### config.mk
export PLATFORM = ihp-sg13g2
export DESIGN_NAME = calendar_date
export DESIGN_NICKNAME = d
export VERILOG_FILES = /design/src/rtl/calendar_date.sv
export SDC_FILE = /design/constraint.sdc
export NUM_CORES = 1
export LEC_CHECK = 0
export ABC_CLOCK_PERIOD_IN_PS = 2100
export BUFFER_PORTS_ARGS = -buffer_cell sg13g2_buf_2
export CAP_MARGIN = 20
export CORE_AREA = 18 18 123 126
export CTS_CLUSTER_DIAMETER = 40
export DETAILED_ROUTE_END_ITERATION = 12
export DIE_AREA = 0 0 141 144
export PLACE_DENSITY_LB_ADDON = 0.1
export SETUP_SLACK_MARGIN = 0.4
export SYNTH_ARGS = -nofsm -noshare
export SYNTH_HDL_FRONTEND = slang
export SYNTH_SLANG_ARGS = --single-unit
export TNS_END_PERCENT = 30
### constraint.sdc
create_clock -name ADC_CLK_10 -period 2.1 [get_ports ADC_CLK_10]
set_input_delay 0.42 -clock ADC_CLK_10 [delete_from_list [all_inputs] [get_ports ADC_CLK_10]]
set_output_delay 0.42 -clock ADC_CLK_10 [all_outputs]
set_load 0.02 [all_outputs]
### src/rtl/calendar_date.sv
// Calendar date keeper: BCD month/day plus binary day-of-year, advanced by a
// prescaled day_tick and loadable with range-checked BCD values.
module calendar_date #(
    parameter int TICKS_PER_DAY = 1
) (
    input  logic       ADC_CLK_10,
    input  logic       RST,
    input  logic       day_tick,
    input  logic       leap,
    input  logic       load,
    input  logic [7:0] set_month,
    input  logic [7:0] set_day,
    output logic [7:0] month_bcd,
    output logic [7:0] day_bcd,
    output logic [8:0] doy,
    output logic       year_wrap,
    output logic       load_ack,
    output logic       load_err
);

    localparam logic [7:0] TPD_LAST = 8'(TICKS_PER_DAY - 1);

    logic [7:0] month_q, month_d;
    logic [7:0] day_q, day_d;
    logic [8:0] doy_q, doy_d;
    logic [7:0] presc_q, presc_d;
    logic       year_wrap_q, year_wrap_d;
    logic       load_ack_q, load_ack_d;
    logic       load_err_q, load_err_d;

    function automatic logic [4:0] month_len(input logic [7:0] m, input logic lp);
        case (m)
            8'h01, 8'h03, 8'h05, 8'h07, 8'h08, 8'h10, 8'h12: month_len = 5'd31;
            8'h04, 8'h06, 8'h09, 8'h11:                      month_len = 5'd30;
            8'h02:   month_len = lp ? 5'd29 : 5'd28;
            default: month_len = 5'd31;
        endcase
    endfunction

    // Days in all months before m; February contributes 29 only in a leap year.
    function automatic logic [8:0] days_before(input logic [7:0] m, input logic lp);
        logic [8:0] base;
        case (m)
            8'h01:   base = 9'd0;
            8'h02:   base = 9'd31;
            8'h03:   base = 9'd59;
            8'h04:   base = 9'd90;
            8'h05:   base = 9'd120;
            8'h06:   base = 9'd151;
            8'h07:   base = 9'd181;
            8'h08:   base = 9'd212;
            8'h09:   base = 9'd243;
            8'h10:   base = 9'd273;
            8'h11:   base = 9'd304;
            8'h12:   base = 9'd334;
            default: base = 9'd0;
        endcase
        days_before = base + {8'd0, (lp && (m != 8'h01) && (m != 8'h02))};
    endfunction

    function automatic logic [7:0] bcd_inc(input logic [7:0] v);
        if (v[3:0] >= 4'd9) begin
            bcd_inc = {v[7:4] + 4'd1, 4'd0};
        end else begin
            bcd_inc = {v[7:4], v[3:0] + 4'd1};
        end
    endfunction

    function automatic logic [6:0] bcd_to_bin(input logic [7:0] v);
        bcd_to_bin = ({3'd0, v[7:4]} * 7'd10) + {3'd0, v[3:0]};
    endfunction

    function automatic logic bcd_digits_ok(input logic [7:0] v);
        bcd_digits_ok = (v[7:4] <= 4'd9) && (v[3:0] <= 4'd9);
    endfunction

    logic month_ok_s;
    logic day_ok_s;
    logic tick_s;
    logic advance_s;

    // Next-state: load beats tick; a tick under a load is simply dropped.
    always_comb begin
        month_d     = month_q;
        day_d       = day_q;
        doy_d       = doy_q;
        presc_d     = presc_q;
        year_wrap_d = 1'b0;
        load_ack_d  = 1'b0;
        load_err_d  = 1'b0;
        month_ok_s  = bcd_digits_ok(set_month) && (set_month != 8'h00) && (set_month <= 8'h12);
        day_ok_s    = bcd_digits_ok(set_day) && (set_day != 8'h00) &&
                      (bcd_to_bin(set_day) <= {2'd0, month_len(set_month, leap)});
        tick_s      = day_tick && !load;
        advance_s   = tick_s && (presc_q >= TPD_LAST);

        if (load) begin
            if (month_ok_s && day_ok_s) begin
                month_d    = set_month;
                day_d      = set_day;
                doy_d      = days_before(set_month, leap) + {2'd0, bcd_to_bin(set_day)};
                presc_d    = 8'd0;
                load_ack_d = 1'b1;
            end else begin
                load_err_d = 1'b1;
            end
        end else if (tick_s) begin
            presc_d = advance_s ? 8'd0 : presc_q + 8'd1;
            // >= lets a stored Feb 29 roll to Mar 01 after leap drops.
            if (!advance_s) begin
                day_d = day_q;
            end else if (bcd_to_bin(day_q) < {2'd0, month_len(month_q, leap)}) begin
                day_d = bcd_inc(day_q);
                doy_d = doy_q + 9'd1;
            end else if (month_q == 8'h12) begin
                day_d       = 8'h01;
                month_d     = 8'h01;
                doy_d       = 9'd1;
                year_wrap_d = 1'b1;
            end else begin
                day_d   = 8'h01;
                month_d = bcd_inc(month_q);
                doy_d   = doy_q + 9'd1;
            end
        end else begin
            presc_d = presc_q;
        end
    end

    // State and registered outputs.
    always_ff @(posedge ADC_CLK_10 or posedge RST) begin
        if (RST) begin
            month_q     <= 8'h01;
            day_q       <= 8'h01;
            doy_q       <= 9'd1;
            presc_q     <= 8'd0;
            year_wrap_q <= 1'b0;
            load_ack_q  <= 1'b0;
            load_err_q  <= 1'b0;
        end else begin
            month_q     <= month_d;
            day_q       <= day_d;
            doy_q       <= doy_d;
            presc_q     <= presc_d;
            year_wrap_q <= year_wrap_d;
            load_ack_q  <= load_ack_d;
            load_err_q  <= load_err_d;
        end
    end

    assign month_bcd = month_q;
    assign day_bcd   = day_q;
    assign doy       = doy_q;
    assign year_wrap = year_wrap_q;
    assign load_ack  = load_ack_q;
    assign load_err  = load_err_q;

endmodule

# After elaboration in Yosys (flattened, before gate mapping)
# Memories as Yosys holds them, arrays and structs flattened.
# Index checks and enable logic that the tools add are counted.
[word_totals]
in_bits = 21
register_bits = 28
elab_cells = 99
mem_bits_ro = 288
output_inout_bits = 28
mem_count = 1
[mem_list]
columns = ["name", "words", "width", "read_ports", "rd_ports_with_merged_regs", "write_ports", "line_no", "source"]
rows = [
  ["(no name shown)", 32, 9, 1, 0, 0, "43", "case (m)"],
]
[classes]
n_mul = 2
eq_ne = 16
n_reduce_logical = 22
order_cmp = 9
n_mux = 32
addsub = 9
[op_table]
columns = ["cell", "n"]
rows = [
  ["two-way mux 8 bit", 11],
  ["two-way mux 9 bit", 8],
  ["equality test 8 x 3 -> 1 bit (second input constant)", 4],
  ["equality test 8 x 5 -> 1 bit (second input constant)", 3],
  ["adder 4 x 1 -> 4 bit (second input constant)", 4],
  ["equality test 8 x 2 -> 1 bit (second input constant)", 2],
  ["equality test 8 x 4 -> 1 bit (second input constant)", 2],
  ["<= comparator 4 bit (second input constant)", 4],
  ["nonzero test 8 bit", 2],
  ["adder 7 x 4 -> 7 bit", 2],
  ["multiplier 4 x 3 -> 6 bit (second input constant)", 2],
  ["logical AND 1 bit", 10],
  ["two-way mux 5 bit", 2],
  ["adder 9 x 1 -> 9 bit", 1],
  ["adder 9 x 1 -> 9 bit (second input constant)", 1],
  ["adder 9 x 7 -> 9 bit", 1],
  ["two-way mux 1 bit", 9],
  ["greater-or-equal comparator 4 bit (second input constant)", 2],
  ["<= comparator 8 x 5 -> 1 bit (second input constant)", 1],
  ["!= test 8 x 1 -> 1 bit (second input constant)", 1],
  ["!= test 8 x 2 -> 1 bit (second input constant)", 1],
  ["case mux 2 bit (2 select lines)", 2],
  ["OR reduction 4 bit", 2],
  ["<= comparator 7 x 5 -> 1 bit", 1],
  ["11 further kinds", 12],
]

# Longest topological paths before layout
# Gate-level depths: netlist of run 1.
[logic_depth]
ltp_word = 12
mapped_depth = 13
depth_no_buf = 10

# Worst setup path before layout of run 1
# No wires, ideal clock.
[synth_path]
path_kind = "input port to flip-flop"
startpoint = "input port set_month[2]"
endpoint = "register doy_q[8], in the netlist doy[8]"
slack_ns = 0.105
setup_ns = 0.116
t_arrival_ns = 1.879
path_buffers = 3
stages = 13
required_time_ns = 1.984
path_cell_list = "buf_2 nor2_2 a21o_1 a22oi_1 buf_2 a221oi_1 nand2b_1 nor4_1 or4_1 buf_4 a21o_2 nor4_1 or2_1"
[synth_via]
elab_chain_cells = 8
word_cells_on_any_way = 30
classes_between = "2 x add/sub; 3 x order compare; 8 x eq/ne; 6 x mux; 10 x reduce/logical; 1 x memory"
[synth_rtl]
columns = ["item", "line_no", "source"]
rows = [
  ["start, declared", "11", "input logic [7:0] set_month,"],
  ["memory (32 x 9 bit), or another cell as far along", "--", ""],
  ["two-way mux 9 bit / OR reduction 4 bit (equally long branches)", "43, 32", ""],
  ["two-way mux 9 bit / case mux 2 bit (2 select lines) (equally long branches)", "98, 32", ""],
  ["two-way mux 9 bit / <= comparator 7 x 5 -> 1 bit (equally long branches)", "97, 93", ""],
  ["adder 9 x 1 -> 9 bit / logical AND 1 bit (equally long branches)", "58, 92", ""],
  ["adder 9 x 7 -> 9 bit / logical AND 1 bit (equally long branches)", "101, 98", ""],
  ["two-way mux 9 bit / != test 2 x 1 -> 1 bit (equally long branches)", "--", ""],
  ["two-way mux 9 bit / AND reduction 2 bit (equally long branches)", "--", ""],
  ["end signal, assigned", "143", "doy_q <= doy_d;"],
  ["end, declared", "25", "logic [8:0] doy_q, doy_d;"],
]
# Several ways; a longest one is shown, not always the timed one. The select of a mux whose other input is x is not followed.
# A chain may end at the register's enable or synchronous reset.

# Worst setup path after layout of run 1
[layout_path]
startpoint = "input port set_month[6]"
endpoint = "register doy_q[8], in the netlist doy[8]"
[layout_via]
elab_chain_cells = 8
word_cells_on_any_way = 30
classes_between = "2 x add/sub; 3 x order compare; 8 x eq/ne; 6 x mux; 11 x reduce/logical"
[layout_rtl]
columns = ["item", "line_no"]
rows = [
  ["logical NOT 3 bit, or another cell as far along", "43"],
  ["two-way mux 9 bit / OR reduction 4 bit (equally long branches)", "43, 32"],
  ["two-way mux 9 bit / case mux 2 bit (2 select lines) (equally long branches)", "98, 32"],
  ["two-way mux 9 bit / <= comparator 7 x 5 -> 1 bit (equally long branches)", "97, 93"],
  ["adder 9 x 1 -> 9 bit / logical AND 1 bit (equally long branches)", "58, 92"],
  ["adder 9 x 7 -> 9 bit / logical AND 1 bit (equally long branches)", "101, 98"],
  ["two-way mux 9 bit / != test 2 x 1 -> 1 bit (equally long branches)", "--"],
  ["two-way mux 9 bit / AND reduction 2 bit (equally long branches)", "--"],
]
# Several ways; a longest one is shown, not always the timed one. The select of a mux whose other input is x is not followed.

==> results.sh, run 1 <==
export IMPL_rsz0062_at_grt="yes"
export IMPL_hold_class="reg2reg"
export IMPL_rows=28
export IMPL_synth_nets=506
export IMPL_routabilityCongestion=0.4797
export IMPL_clk_pin_slew_worst_paths_ps=50
export IMPL_leakage_nw=265.3
export IMPL_cpMostUsedCell="nor4_2"
export IMPL_yosysWarnings=1
export IMPL_taps=0
export IMPL_yosysTopAreaCellShare_pct=23.07
export IMPL_fin_total_pwr_mw=2.424
export IMPL_detail_route_antenna_nets=0
export IMPL_worstMarginPinSlew_ps=273.8
export IMPL_max_stage_delay_ps=250
export IMPL_wl_um=14670
export IMPL_reg2reg_depth=12
export IMPL_crit_type="in2reg"
export IMPL_cts_buffers=5
export IMPL_crit_path_start="set_month[6]"
export IMPL_postSynthCellCount=485
export IMPL_synth_area_um2=5946
export IMPL_pwr_density_cell_nw_per_um2=318.7
export IMPL_regToRegStartpoint="day_bcd[5]$_DFFE_PP0P_"
export IMPL_whs_ps=326.4
export IMPL_outcome="finished, final reports clean"
export IMPL_initial_core_util_pct=53.69
export IMPL_end_kind="flip-flop"
export IMPL_grt_pass1_vias=3837
export IMPL_netlist_top_cell_by_area="dfrbpq_1"
export IMPL_grt_pass1_wl_um=23680
export IMPL_die_h_um=144
export IMPL_finalMaxSlewViolations=0
export IMPL_drc=0
export IMPL_grt_usage_pct=9.769
export IMPL_reg2reg_to="doy[7]$_DFFE_PP0P_"
export IMPL_fp_dieW_um=141
export IMPL_slew_headroom_pct=89.08
export IMPL_clk_path_buf_depth=2
export IMPL_h_tree_depth=2
export IMPL_vias=4061
export IMPL_layout_nets=655
export IMPL_drt_pass1_iter_count=4
export IMPL_critPathMaxFanout=6
export IMPL_cp_top_family="simple AND/OR/NAND/NOR gates"
export IMPL_syn2layout_area_growth_pct=27.95
export IMPL_maxCapViolations=0
export IMPL_dp_hpwl_um=11090
export IMPL_worst_ep_required_time_ps=2190
export IMPL_synth_area_top_cells="dfrbpq_1 (23%), o21ai_1 (8.2%), xnor2_1 (5.6%)"
export IMPL_finalSetupViolCount=0
export IMPL_crit_slowest_cell="or4_1"
export IMPL_min_from="month_bcd[7]$_DFFE_PP0P_"
export IMPL_cp_cell_sequence="buf_16 -> nor3_2 -> buf_2 -> buf_8 -> buf_1 -> nand2_1 -> a221oi_1 -> nand2b_2 -> nor4_2 -> or4_1 -> a21o_2 -> nor4_2 -> or2_1"
export IMPL_hold_depth=2
export IMPL_fmax_mhz=537.8
export IMPL_skew_ps=8.091
export IMPL_hold_viol=0
export IMPL_fanout_violations=0
export IMPL_die_area_um2=20300
export IMPL_drt_iter0_markers=395
export IMPL_fin_crit_ps=1859
export IMPL_finalCritPeriodShare_pct=88.54
export IMPL_antenna_found_initial=0
export IMPL_yosysUniqueCellTypes=36
export IMPL_grt_max_degree=9
export IMPL_cts_tree="built"
export IMPL_core_um2=11080
export IMPL_rrSetupSlack_ps=310
export IMPL_ys_seq_area_share_pct=23.07
export IMPL_port_buffers=48
export IMPL_num_fill_cells=579
export IMPL_worst_setup_path_start_kind="input pin"
export IMPL_detail_route_wl_per_cell_um=23.21
export IMPL_clk_latency_ps=200
export IMPL_syn_area_per_cell_um2=12.26
export IMPL_ir_drop_mv=6.193
export IMPL_io_pins=49
export IMPL_cts_root_buf="buf_4"
export IMPL_via_per_inst=6.426
export IMPL_grt_overflow_total=0
export IMPL_cts_sinks=28
export IMPL_layout_drive_gt1_share_pct=21.04
export IMPL_ys_seq_elements=28
export IMPL_worst_hold_path_endpoint="month_bcd[7]$_DFFE_PP0P_"
export IMPL_critical_path_arrival_ps=1950
export IMPL_num_antenna_cells=0
export IMPL_worst_path_buf_inv=4
layout by cell type (no fill, tap or decap), types with 10 or more instances in the layout:
cell type	n
nand2_1	28
buf_8	21
dfrbpq_1	28
o21ai_1	54
nand3_1	19
or2_1	10
xnor2_1	23
and2_1	11
buf_2	52
nand2b_1	11
a21oi_1	25
nor2b_1	19
inv_1	21
a22oi_1	23
nand2_2	11
a221oi_1	12
nor2_1	32
buf_1	107
nor3_1	18
metal layers:
layer	vias to the layer above	routed length, um	global-route usage [%]
Metal2	1812	7625	25.72
Metal3	208	5986	14.28
Metal4	2	1043	0.3120
Metal5	-	14	0
Metal1	2039	-	-
state kept, by name, summed over array words and instances, names as in the netlist:
register	flops
load_err	1
month_bcd	8
year_wrap	1
load_ack	1
doy	9
day_bcd	8
synthesized netlist by cell type:
cell / instances
nand2_2: 9
a21oi_1: 33
nand4_1: 9
nand2b_1: 12
nor3_1: 20
nand3b_1: 4
mux2_1: 7
nor2_1: 37
nor4_2: 2
nor2b_1: 22
xnor2_1: 23
a21o_2: 2
a21o_1: 10
nor2_2: 4
nor3_2: 3
and2_1: 11
or3_1: 2
inv_2: 1
nor4_1: 15
a22oi_1: 23
or2_1: 10
and4_1: 4
nor2b_2: 1
inv_1: 22
buf_8: 5
a221oi_1: 12
buf_2: 15
dfrbpq_1: 28
or4_1: 2
nand3_1: 19
xor2_1: 6
nand2_1: 30
buf_1: 18
and3_1: 6
o21ai_1: 54
buf_4: 4
cells by family after synthesis:
family | synth area share (%)
AO/OA/AOI/OAI | 23.03
XOR/XNOR | 7.081
buffers and inverters | 9.583
flip-flops | 23.07
multiplexers | 2.136
AND/OR/NAND/NOR | 35.10
stage by stage:
step / worst slack, ps / instances / instance area, um^2 / util [%] / setup TNS [ps]
finish: 240.7 / 632 / 7608 / 68.69 / 0
global route: 146.1 / 632 / 7608 / 68.69 / 0
CTS: 300.0 / 624 / 7477 / 67.51 / 0
detailed placement: -53.45 / 568 / 6543 / 59.08 / -116.7
global placement: 10.22 / 568 / 6543 / 59.08 / 0
floorplan: 153.7 / 485 / 6018 / - / 0
where the power goes:
group | internal [mW] | switching (mW) | total [mW]
Clock | 0.0883 | 0.112 | 0.201
Combinational | 0.508 | 0.680 | 1.19
Sequential | 0.912 | 0.124 | 1.04
Total | 1.51 | 0.916 | 2.42
worst reg2reg max path, stage delays in order, from the launching register on:
cell      delay, ps
dfrbpq_1        270
buf_1           150
a22oi_1          90
buf_1           100
o21ai_1          80
a21oi_1          80
o21ai_1         120
a21oi_1          90
o21ai_1         210
nand2b_1        180
nand3b_1        160
a21oi_2         100
nor3_2           50
final cells by class:
cell class,count,area [um^2],area share (%)
multi-input cells,392,4171,54.83
repair buffers,184,1863,24.49
flip-flops and latches,28,1372,18.03
inverters,23,128.8,1.693
clock buffers,5,72.58,0.9540
worst max path at each step:
stage                                   to  slack [ps]  depth (start not counted)
floorplan               doy[8]$_DFFE_PP0P_         150                         11
global placement        doy[7]$_DFFE_PP0P_          10                         11
detailed placement      doy[7]$_DFFE_PP0P_         -50                         11
CTS                 day_bcd[2]$_DFFE_PP0P_         300                         12
global route            doy[8]$_DFFE_PP0P_         150                         13
finish                  doy[8]$_DFFE_PP0P_         240                         13
timing repair:
item | CTS | global route
hold buffers | 0 | 0
pin swaps | 42 | 12
setup buffers | 51 | 8
gates cloned | 0 | 0
endpoints found under the setup margin | 25 | 25
gates resized for setup | 63 | 11
Power figures use the tool's default switching activity.
==> run 2, diff against run 1 <==
--- a/config.mk
+++ b/config.mk
@@ -5,7 +5,7 @@
 export SDC_FILE = /design/constraint.sdc
 export NUM_CORES = 1
 export LEC_CHECK = 0
-export ABC_CLOCK_PERIOD_IN_PS = 2100
+export ABC_CLOCK_PERIOD_IN_PS = 1800
 export BUFFER_PORTS_ARGS = -buffer_cell sg13g2_buf_2
 export CAP_MARGIN = 20
 export CORE_AREA = 18 18 123 126
==> constraint.sdc (replaced) <==
create_clock -name ADC_CLK_10 -period 1.8 [get_ports ADC_CLK_10]
set_input_delay 0.36 -clock ADC_CLK_10 [delete_from_list [all_inputs] [get_ports ADC_CLK_10]]
set_output_delay 0.36 -clock ADC_CLK_10 [all_outputs]
set_load 0.02 [all_outputs]
==> run 2 against run 1 <==
Effect of this change:
- the run now ends with setup timing unresolved
- register-to-register slack worse by 240 ps
- non-clock buffer count up 46
- critical path depth unchanged
- utilization up 2.5 points
- worst setup slack worse by 290 ps
- cell count up 7.3%
- final area up 3.6%
- critical path type unchanged
- die area unchanged
- count of clock-buffer cells in the layout unchanged
- sequential cell count unchanged
- highest routed layer unchanged
- combinational power up 24%
- sequential power up 13%
==> results.sh, run 2 (synthesis results as in run 1) <==
export IMPL_outcome="complete, but fails checks"
export IMPL_failed_checks="setup timing"
export IMPL_rrSetupSlack_ps=70
export IMPL_layout_nets=701
export IMPL_drc=0
export IMPL_layout_drive_gt1_share_pct=20.06
export IMPL_rows=28
export IMPL_clk_latency_ps=190
export IMPL_taps=0
export IMPL_detail_route_wl_per_cell_um=22.39
export IMPL_crit_slowest_cell="or4_1"
export IMPL_final_common_cell="buf_1"
export IMPL_initial_core_util_pct=53.69
export IMPL_wl_um=15180
export IMPL_vias=4209
export IMPL_layout_common_cells="buf_1 (145), buf_2 (64), o21ai_1 (54), nor2_1 (35), nand2_1 (28)"
export IMPL_maxCapViolations=0
export IMPL_grt_usage_pct=9.858
export IMPL_end_kind="flip-flop"
export IMPL_finalMaxSlewViolations=0
export IMPL_worstMarginPinSlew_ps=288.8
export IMPL_setup_ws_ps=-47.46
export IMPL_fmax_mhz=541.3
export IMPL_rsz0062_at_grt="yes"
export IMPL_largest_reg_flops=9
export IMPL_core_um2=11080
export IMPL_whs_ps=328.7
export IMPL_grt_pass1_vias=3896
export IMPL_clk_path_buf_depth=2
export IMPL_fin_crit_ps=1847
export IMPL_routabilityCongestion=0.4987
export IMPL_regToRegStartpoint="month_bcd[2]$_DFFE_PP0P_"
export IMPL_finalSetupViolCount=3
export IMPL_cts_sinks=28
export IMPL_clk_pin_slew_worst_paths_ps=50
export IMPL_min_from="month_bcd[7]$_DFFE_PP0P_"
export IMPL_max_stage_delay_ps=280
export IMPL_syn2layout_area_growth_pct=32.56
export IMPL_fin_total_pwr_mw=2.882
export IMPL_grt_pass1_wl_um=23770
export IMPL_num_antenna_cells=0
export IMPL_drt_pass1_iter_count=5
export IMPL_place_ws_ps=-305.8
export IMPL_skew_ps=3.553
export IMPL_critical_path_arrival_ps=1930
export IMPL_detail_route_antenna_nets=0
export IMPL_cts_tree="built"
export IMPL_leakage_nw=246.7
export IMPL_fp_dieW_um=141
export IMPL_slew_headroom_pct=88.48
export IMPL_worst_ep_required_time_ps=1880
export IMPL_io_pins=49
export IMPL_port_buffers=48
export IMPL_cts_root_buf="buf_4"
export IMPL_cts_buffers=5
export IMPL_pwr_density_cell_nw_per_um2=365.7
export IMPL_fanout_violations=0
export IMPL_dp_hpwl_um=11940
export IMPL_h_tree_depth=2
export IMPL_antenna_found_initial=0
export IMPL_grt_max_degree=9
export IMPL_drt_iter0_markers=377
export IMPL_worst_setup_path_start_kind="input pin"
export IMPL_hold_viol=0
export IMPL_finalCritPeriodShare_pct=102.6
export IMPL_critPathMaxFanout=6
export IMPL_crit_type="in2reg"
export IMPL_via_per_inst=6.208
export IMPL_die_area_um2=20300
export IMPL_grt_overflow_total=0
export IMPL_ir_drop_mv=7.758
export IMPL_cpMostUsedCell="nor4_2"
export IMPL_die_h_um=144
export IMPL_cp_cell_sequence="buf_16 -> buf_1 -> nor2_2 -> and2_1 -> a22oi_1 -> buf_2 -> o21ai_1 -> a21o_1 -> nor4_2 -> or4_1 -> a21o_2 -> nor4_2 -> or2_1"
export IMPL_fin_setup_tns_ps=-60.33
export IMPL_crit_path_start="set_month[4]"
export IMPL_hold_class="reg2reg"
## run 2: routing by layer
layer	up-vias	wire, um	GRT usage, %
Metal1	2134	-	-
Metal2	1902	8133	26.30
Metal3	168	6036	13.93
Metal4	5	973	0.5795
Metal5	-	37	0
## run 2: worst paths after layout
path,to,depth (start not counted)
max,doy[8]$_DFFE_PP0P_,13
min,month_bcd[7]$_DFFE_PP0P_,2
max reg2reg,doy[8]$_DFFE_PP0P_,10
min reg2reg,month_bcd[7]$_DFFE_PP0P_,2
max in group asynchronous,month_bcd[4]$_DFFE_PP0P_,4
min in group asynchronous,load_err$_DFF_PP0_,2
## run 2: layout make-up
cell class / instances / area [um^2]
multi-input cells: 392 / 4140
fillers: 587 / 3193
repair buffers: 230 / 2166
flip-flops and latches: 28 / 1374
inverters: 23 / 128.8
clock buffers: 5 / 72.58
## run 2: stage by stage
step | area (um^2) | instances | utilization (%)
2_1_floorplan | 6018 | 485 | -
3_3_place_gp | 7165 | 645 | 64.70
3_5_place_dp | 7165 | 645 | 64.70
4_1_cts | 7577 | 668 | 68.41
5_1_grt | 7882 | 678 | 71.17
6_report | 7882 | 678 | 71.17
## run 2: report_power, final
group / internal (mW) / switching [mW]
sequential: 1.07 / 0.118
clock: 0.103 / 0.127
combinational: 0.628 / 0.841
total: 1.80 / 1.09
## run 2: what timing repair did
action	4_1_cts	5_1_grt
setup endpoints to repair	27	28
pin swaps	17	32
hold buffers	0	0
gates resized for setup	34	32
setup buffers	18	10
## run 2: critical path, delay by kind of cell
kind            cells  cell delay (ps)
simple gates        6              800
compound gates      4              540
buf+inv             3              250
==> run 3, diff against run 2 <==
--- a/config.mk
+++ b/config.mk
@@ -17,4 +17,3 @@
 export SYNTH_ARGS = -nofsm -noshare
 export SYNTH_HDL_FRONTEND = slang
 export SYNTH_SLANG_ARGS = --single-unit
-export TNS_END_PERCENT = 30
==> run 3 against run 2 <==
Effect of this change:
- the run still ends with setup timing unresolved
- final area up 4.0%
- worst setup slack lost 40 ps
- hold slack gained 7.7 ps
- count of clock-buffer cells in the layout stayed put
- power rose by 2.8%
- first-iteration DRC count fell by 8.8%
- clock power grew 6%
- clock skew up 5.5 ps
- register-to-register slack improved by 30 ps
- critical path depth is 1 higher
- critical endpoint is now doy[4]$_DFFE_PP0P_
==> results.sh, run 3 (synthesis results as in run 1) <==
export IMPL_grt_pass1_vias=4056
export IMPL_critical_path_arrival_ps=1960
export IMPL_worst_setup_path_start_kind="input pin"
export IMPL_fmax_mhz=529.9
export IMPL_holdBufCountCts=0
export IMPL_antenna_found_initial=0
export IMPL_pwr_density_cell_nw_per_um2=361.4
export IMPL_hold_class="reg2reg"
export IMPL_crit_type="in2reg"
export IMPL_drt_metal2_wl_um=8421
export IMPL_vias=4396
export IMPL_h_tree_depth=2
export IMPL_seqCellArea_um2=1374
export IMPL_hold_viol=0
export IMPL_end_kind="flip-flop"
export IMPL_detail_route_antenna_nets=0
export IMPL_num_antenna_cells=0
export IMPL_wl_um=16140
export IMPL_fin_util_pct=74.00
export IMPL_multi_input_area_um2=4180
export IMPL_critPathMaxFanout=3
export IMPL_fin_crit_ps=1887
export IMPL_leakage_nw=236.6
export IMPL_syn2layout_area_growth_pct=37.84
export IMPL_port_buffers=48
export IMPL_cts_root_buf="buf_4"
export IMPL_maxCapViolations=0
export IMPL_skew_ps=9.066
export IMPL_cts_sinks=28
export IMPL_cts_tree="built"
export IMPL_layout_nets=720
export IMPL_final_common_cell="buf_1"
export IMPL_layout_drive_gt1_share_pct=22.24
export IMPL_detail_route_wl_per_cell_um=23.15
export IMPL_num_fill_cells=548
export IMPL_layout_common_cells="buf_1 (155), buf_2 (67), o21ai_1 (54), nor2_1 (33), dfrbpq_1 (27)"
export IMPL_core_um2=11080
export IMPL_io_pins=49
export IMPL_routabilityCongestion=0.4841
export IMPL_setup_ws_ps=-87.08
export IMPL_finalSetupViolCount=14
export IMPL_finalMaxSlewViolations=0
export IMPL_grt_overflow_total=0
export IMPL_clk_path_buf_depth=2
export IMPL_stdcell_count=697
export IMPL_die_h_um=144
export IMPL_worst_ep_required_time_ps=1870
export IMPL_dp_cells=640
export IMPL_slew_headroom_pct=91.49
export IMPL_taps=0
export IMPL_fin_total_pwr_mw=2.962
export IMPL_failed_checks="setup timing"
export IMPL_worstMarginPinSlew_ps=213.4
export IMPL_cts_buffers=5
export IMPL_ir_drop_mv=6.215
export IMPL_grt_usage_pct=10.35
export IMPL_grt_pass1_wl_um=24900
export IMPL_drt_iter0_markers=344
export IMPL_clk_pin_slew_worst_paths_ps=60
export IMPL_grt_max_degree=9
export IMPL_dr_wl_metal4_um=1249
export IMPL_rows=28
export IMPL_largest_reg_flops=9
export IMPL_finalCritPeriodShare_pct=104.8
export IMPL_wl_metal3_um=6436
export IMPL_dp_hpwl_um=12200
export IMPL_via_per_inst=6.307
export IMPL_clk_latency_ps=200
export IMPL_fanout_violations=0
export IMPL_die_area_um2=20300
export IMPL_drt_pass1_iter_count=4
export IMPL_rsz0062_at_grt="yes"
export IMPL_drc=0
export IMPL_outcome="complete, but fails checks"
export IMPL_fp_dieW_um=141
export IMPL_initial_core_util_pct=53.69
-- run 3: changes by cell type in the layout (fill, tap and decap cells not counted), sizes merged --
cell,delta
buf,+19
-- run 3: area by class of cell --
type / count / area share (%)
Multi-Input combinational cell: 392 / 51.01
Timing Repair Buffer: 249 / 29.64
Sequential cell: 28 / 16.76
Inverter: 23 / 1.705
Clock buffer: 5 / 0.8855
-- run 3: stage by stage --
step                      hold slack [ps]  setup slack (ps)  area [um^2]  TNS (ps)
after floorplan                     307.5            -85.81         6038    -490.3
after global placement              310.6            -213.4         7140     -3864
after detailed placement            324.4            -278.8         7140     -4205
after CTS                           339.2             32.10         7971         0
after global routing                362.9            -133.1         8196     -1964
final                               336.3            -87.08         8196    -551.9
-- run 3: where the power goes --
group / switching (mW) / internal [mW]
registers: 0.124 / 1.07
clock network: 0.140 / 0.103
logic: 0.866 / 0.663
-- run 3: repair_timing --
| action | CTS | global route |
|---|---|---|
| setup buffers | 45 | 7 |
| setup endpoints to repair | 27 | 28 |
| pin swaps | 44 | 21 |
| gates resized for setup | 60 | 31 |
-- run 3: per-layer routing --
layer | vias up | track usage, % | part of all wire, %
Metal1 | 2178 | - | -
Metal3 | 228 | 14.79 | 40
Metal2 | 1986 | 27.70 | 52
Metal5 | - | 0 | 0.17
Metal4 | 4 | 0.3120 | 7.7
-- run 3: path summary, 6_finish.rpt --
| check | slack (ps) | endpoint | cells past startpoint | start |
|---|---|---|---|---|
| min reg2reg | 340 | month_bcd[7]$_DFFE_PP0P_ | 2 | month_bcd[7]$_DFFE_PP0P_ |
| max in group asynchronous | 900 | day_bcd[7]$_DFFE_PP0P_ | 4 | RST |
| min | 340 | month_bcd[7]$_DFFE_PP0P_ | 2 | month_bcd[7]$_DFFE_PP0P_ |
| max reg2reg | 100 | doy[7]$_DFFE_PP0P_ | 11 | month_bcd[6]$_DFFE_PP0P_ |
| max | -90 | doy[4]$_DFFE_PP0P_ | 14 | set_month[6] |
| min in group asynchronous | 520 | doy[5]$_DFFE_PP0P_ | 2 | RST |
-- run 3: worst max-delay path, cell delays in order --
cell	delay [ps]
buf_16	60
nor3_2	150
nand4_1	180
buf_1	110
and4_1	90
o21ai_1	140
nand2b_2	110
buf_1	90
buf_2	80
o21ai_1	100
a21oi_2	100
o21ai_1	130
xnor2_1	140
o21ai_1	110
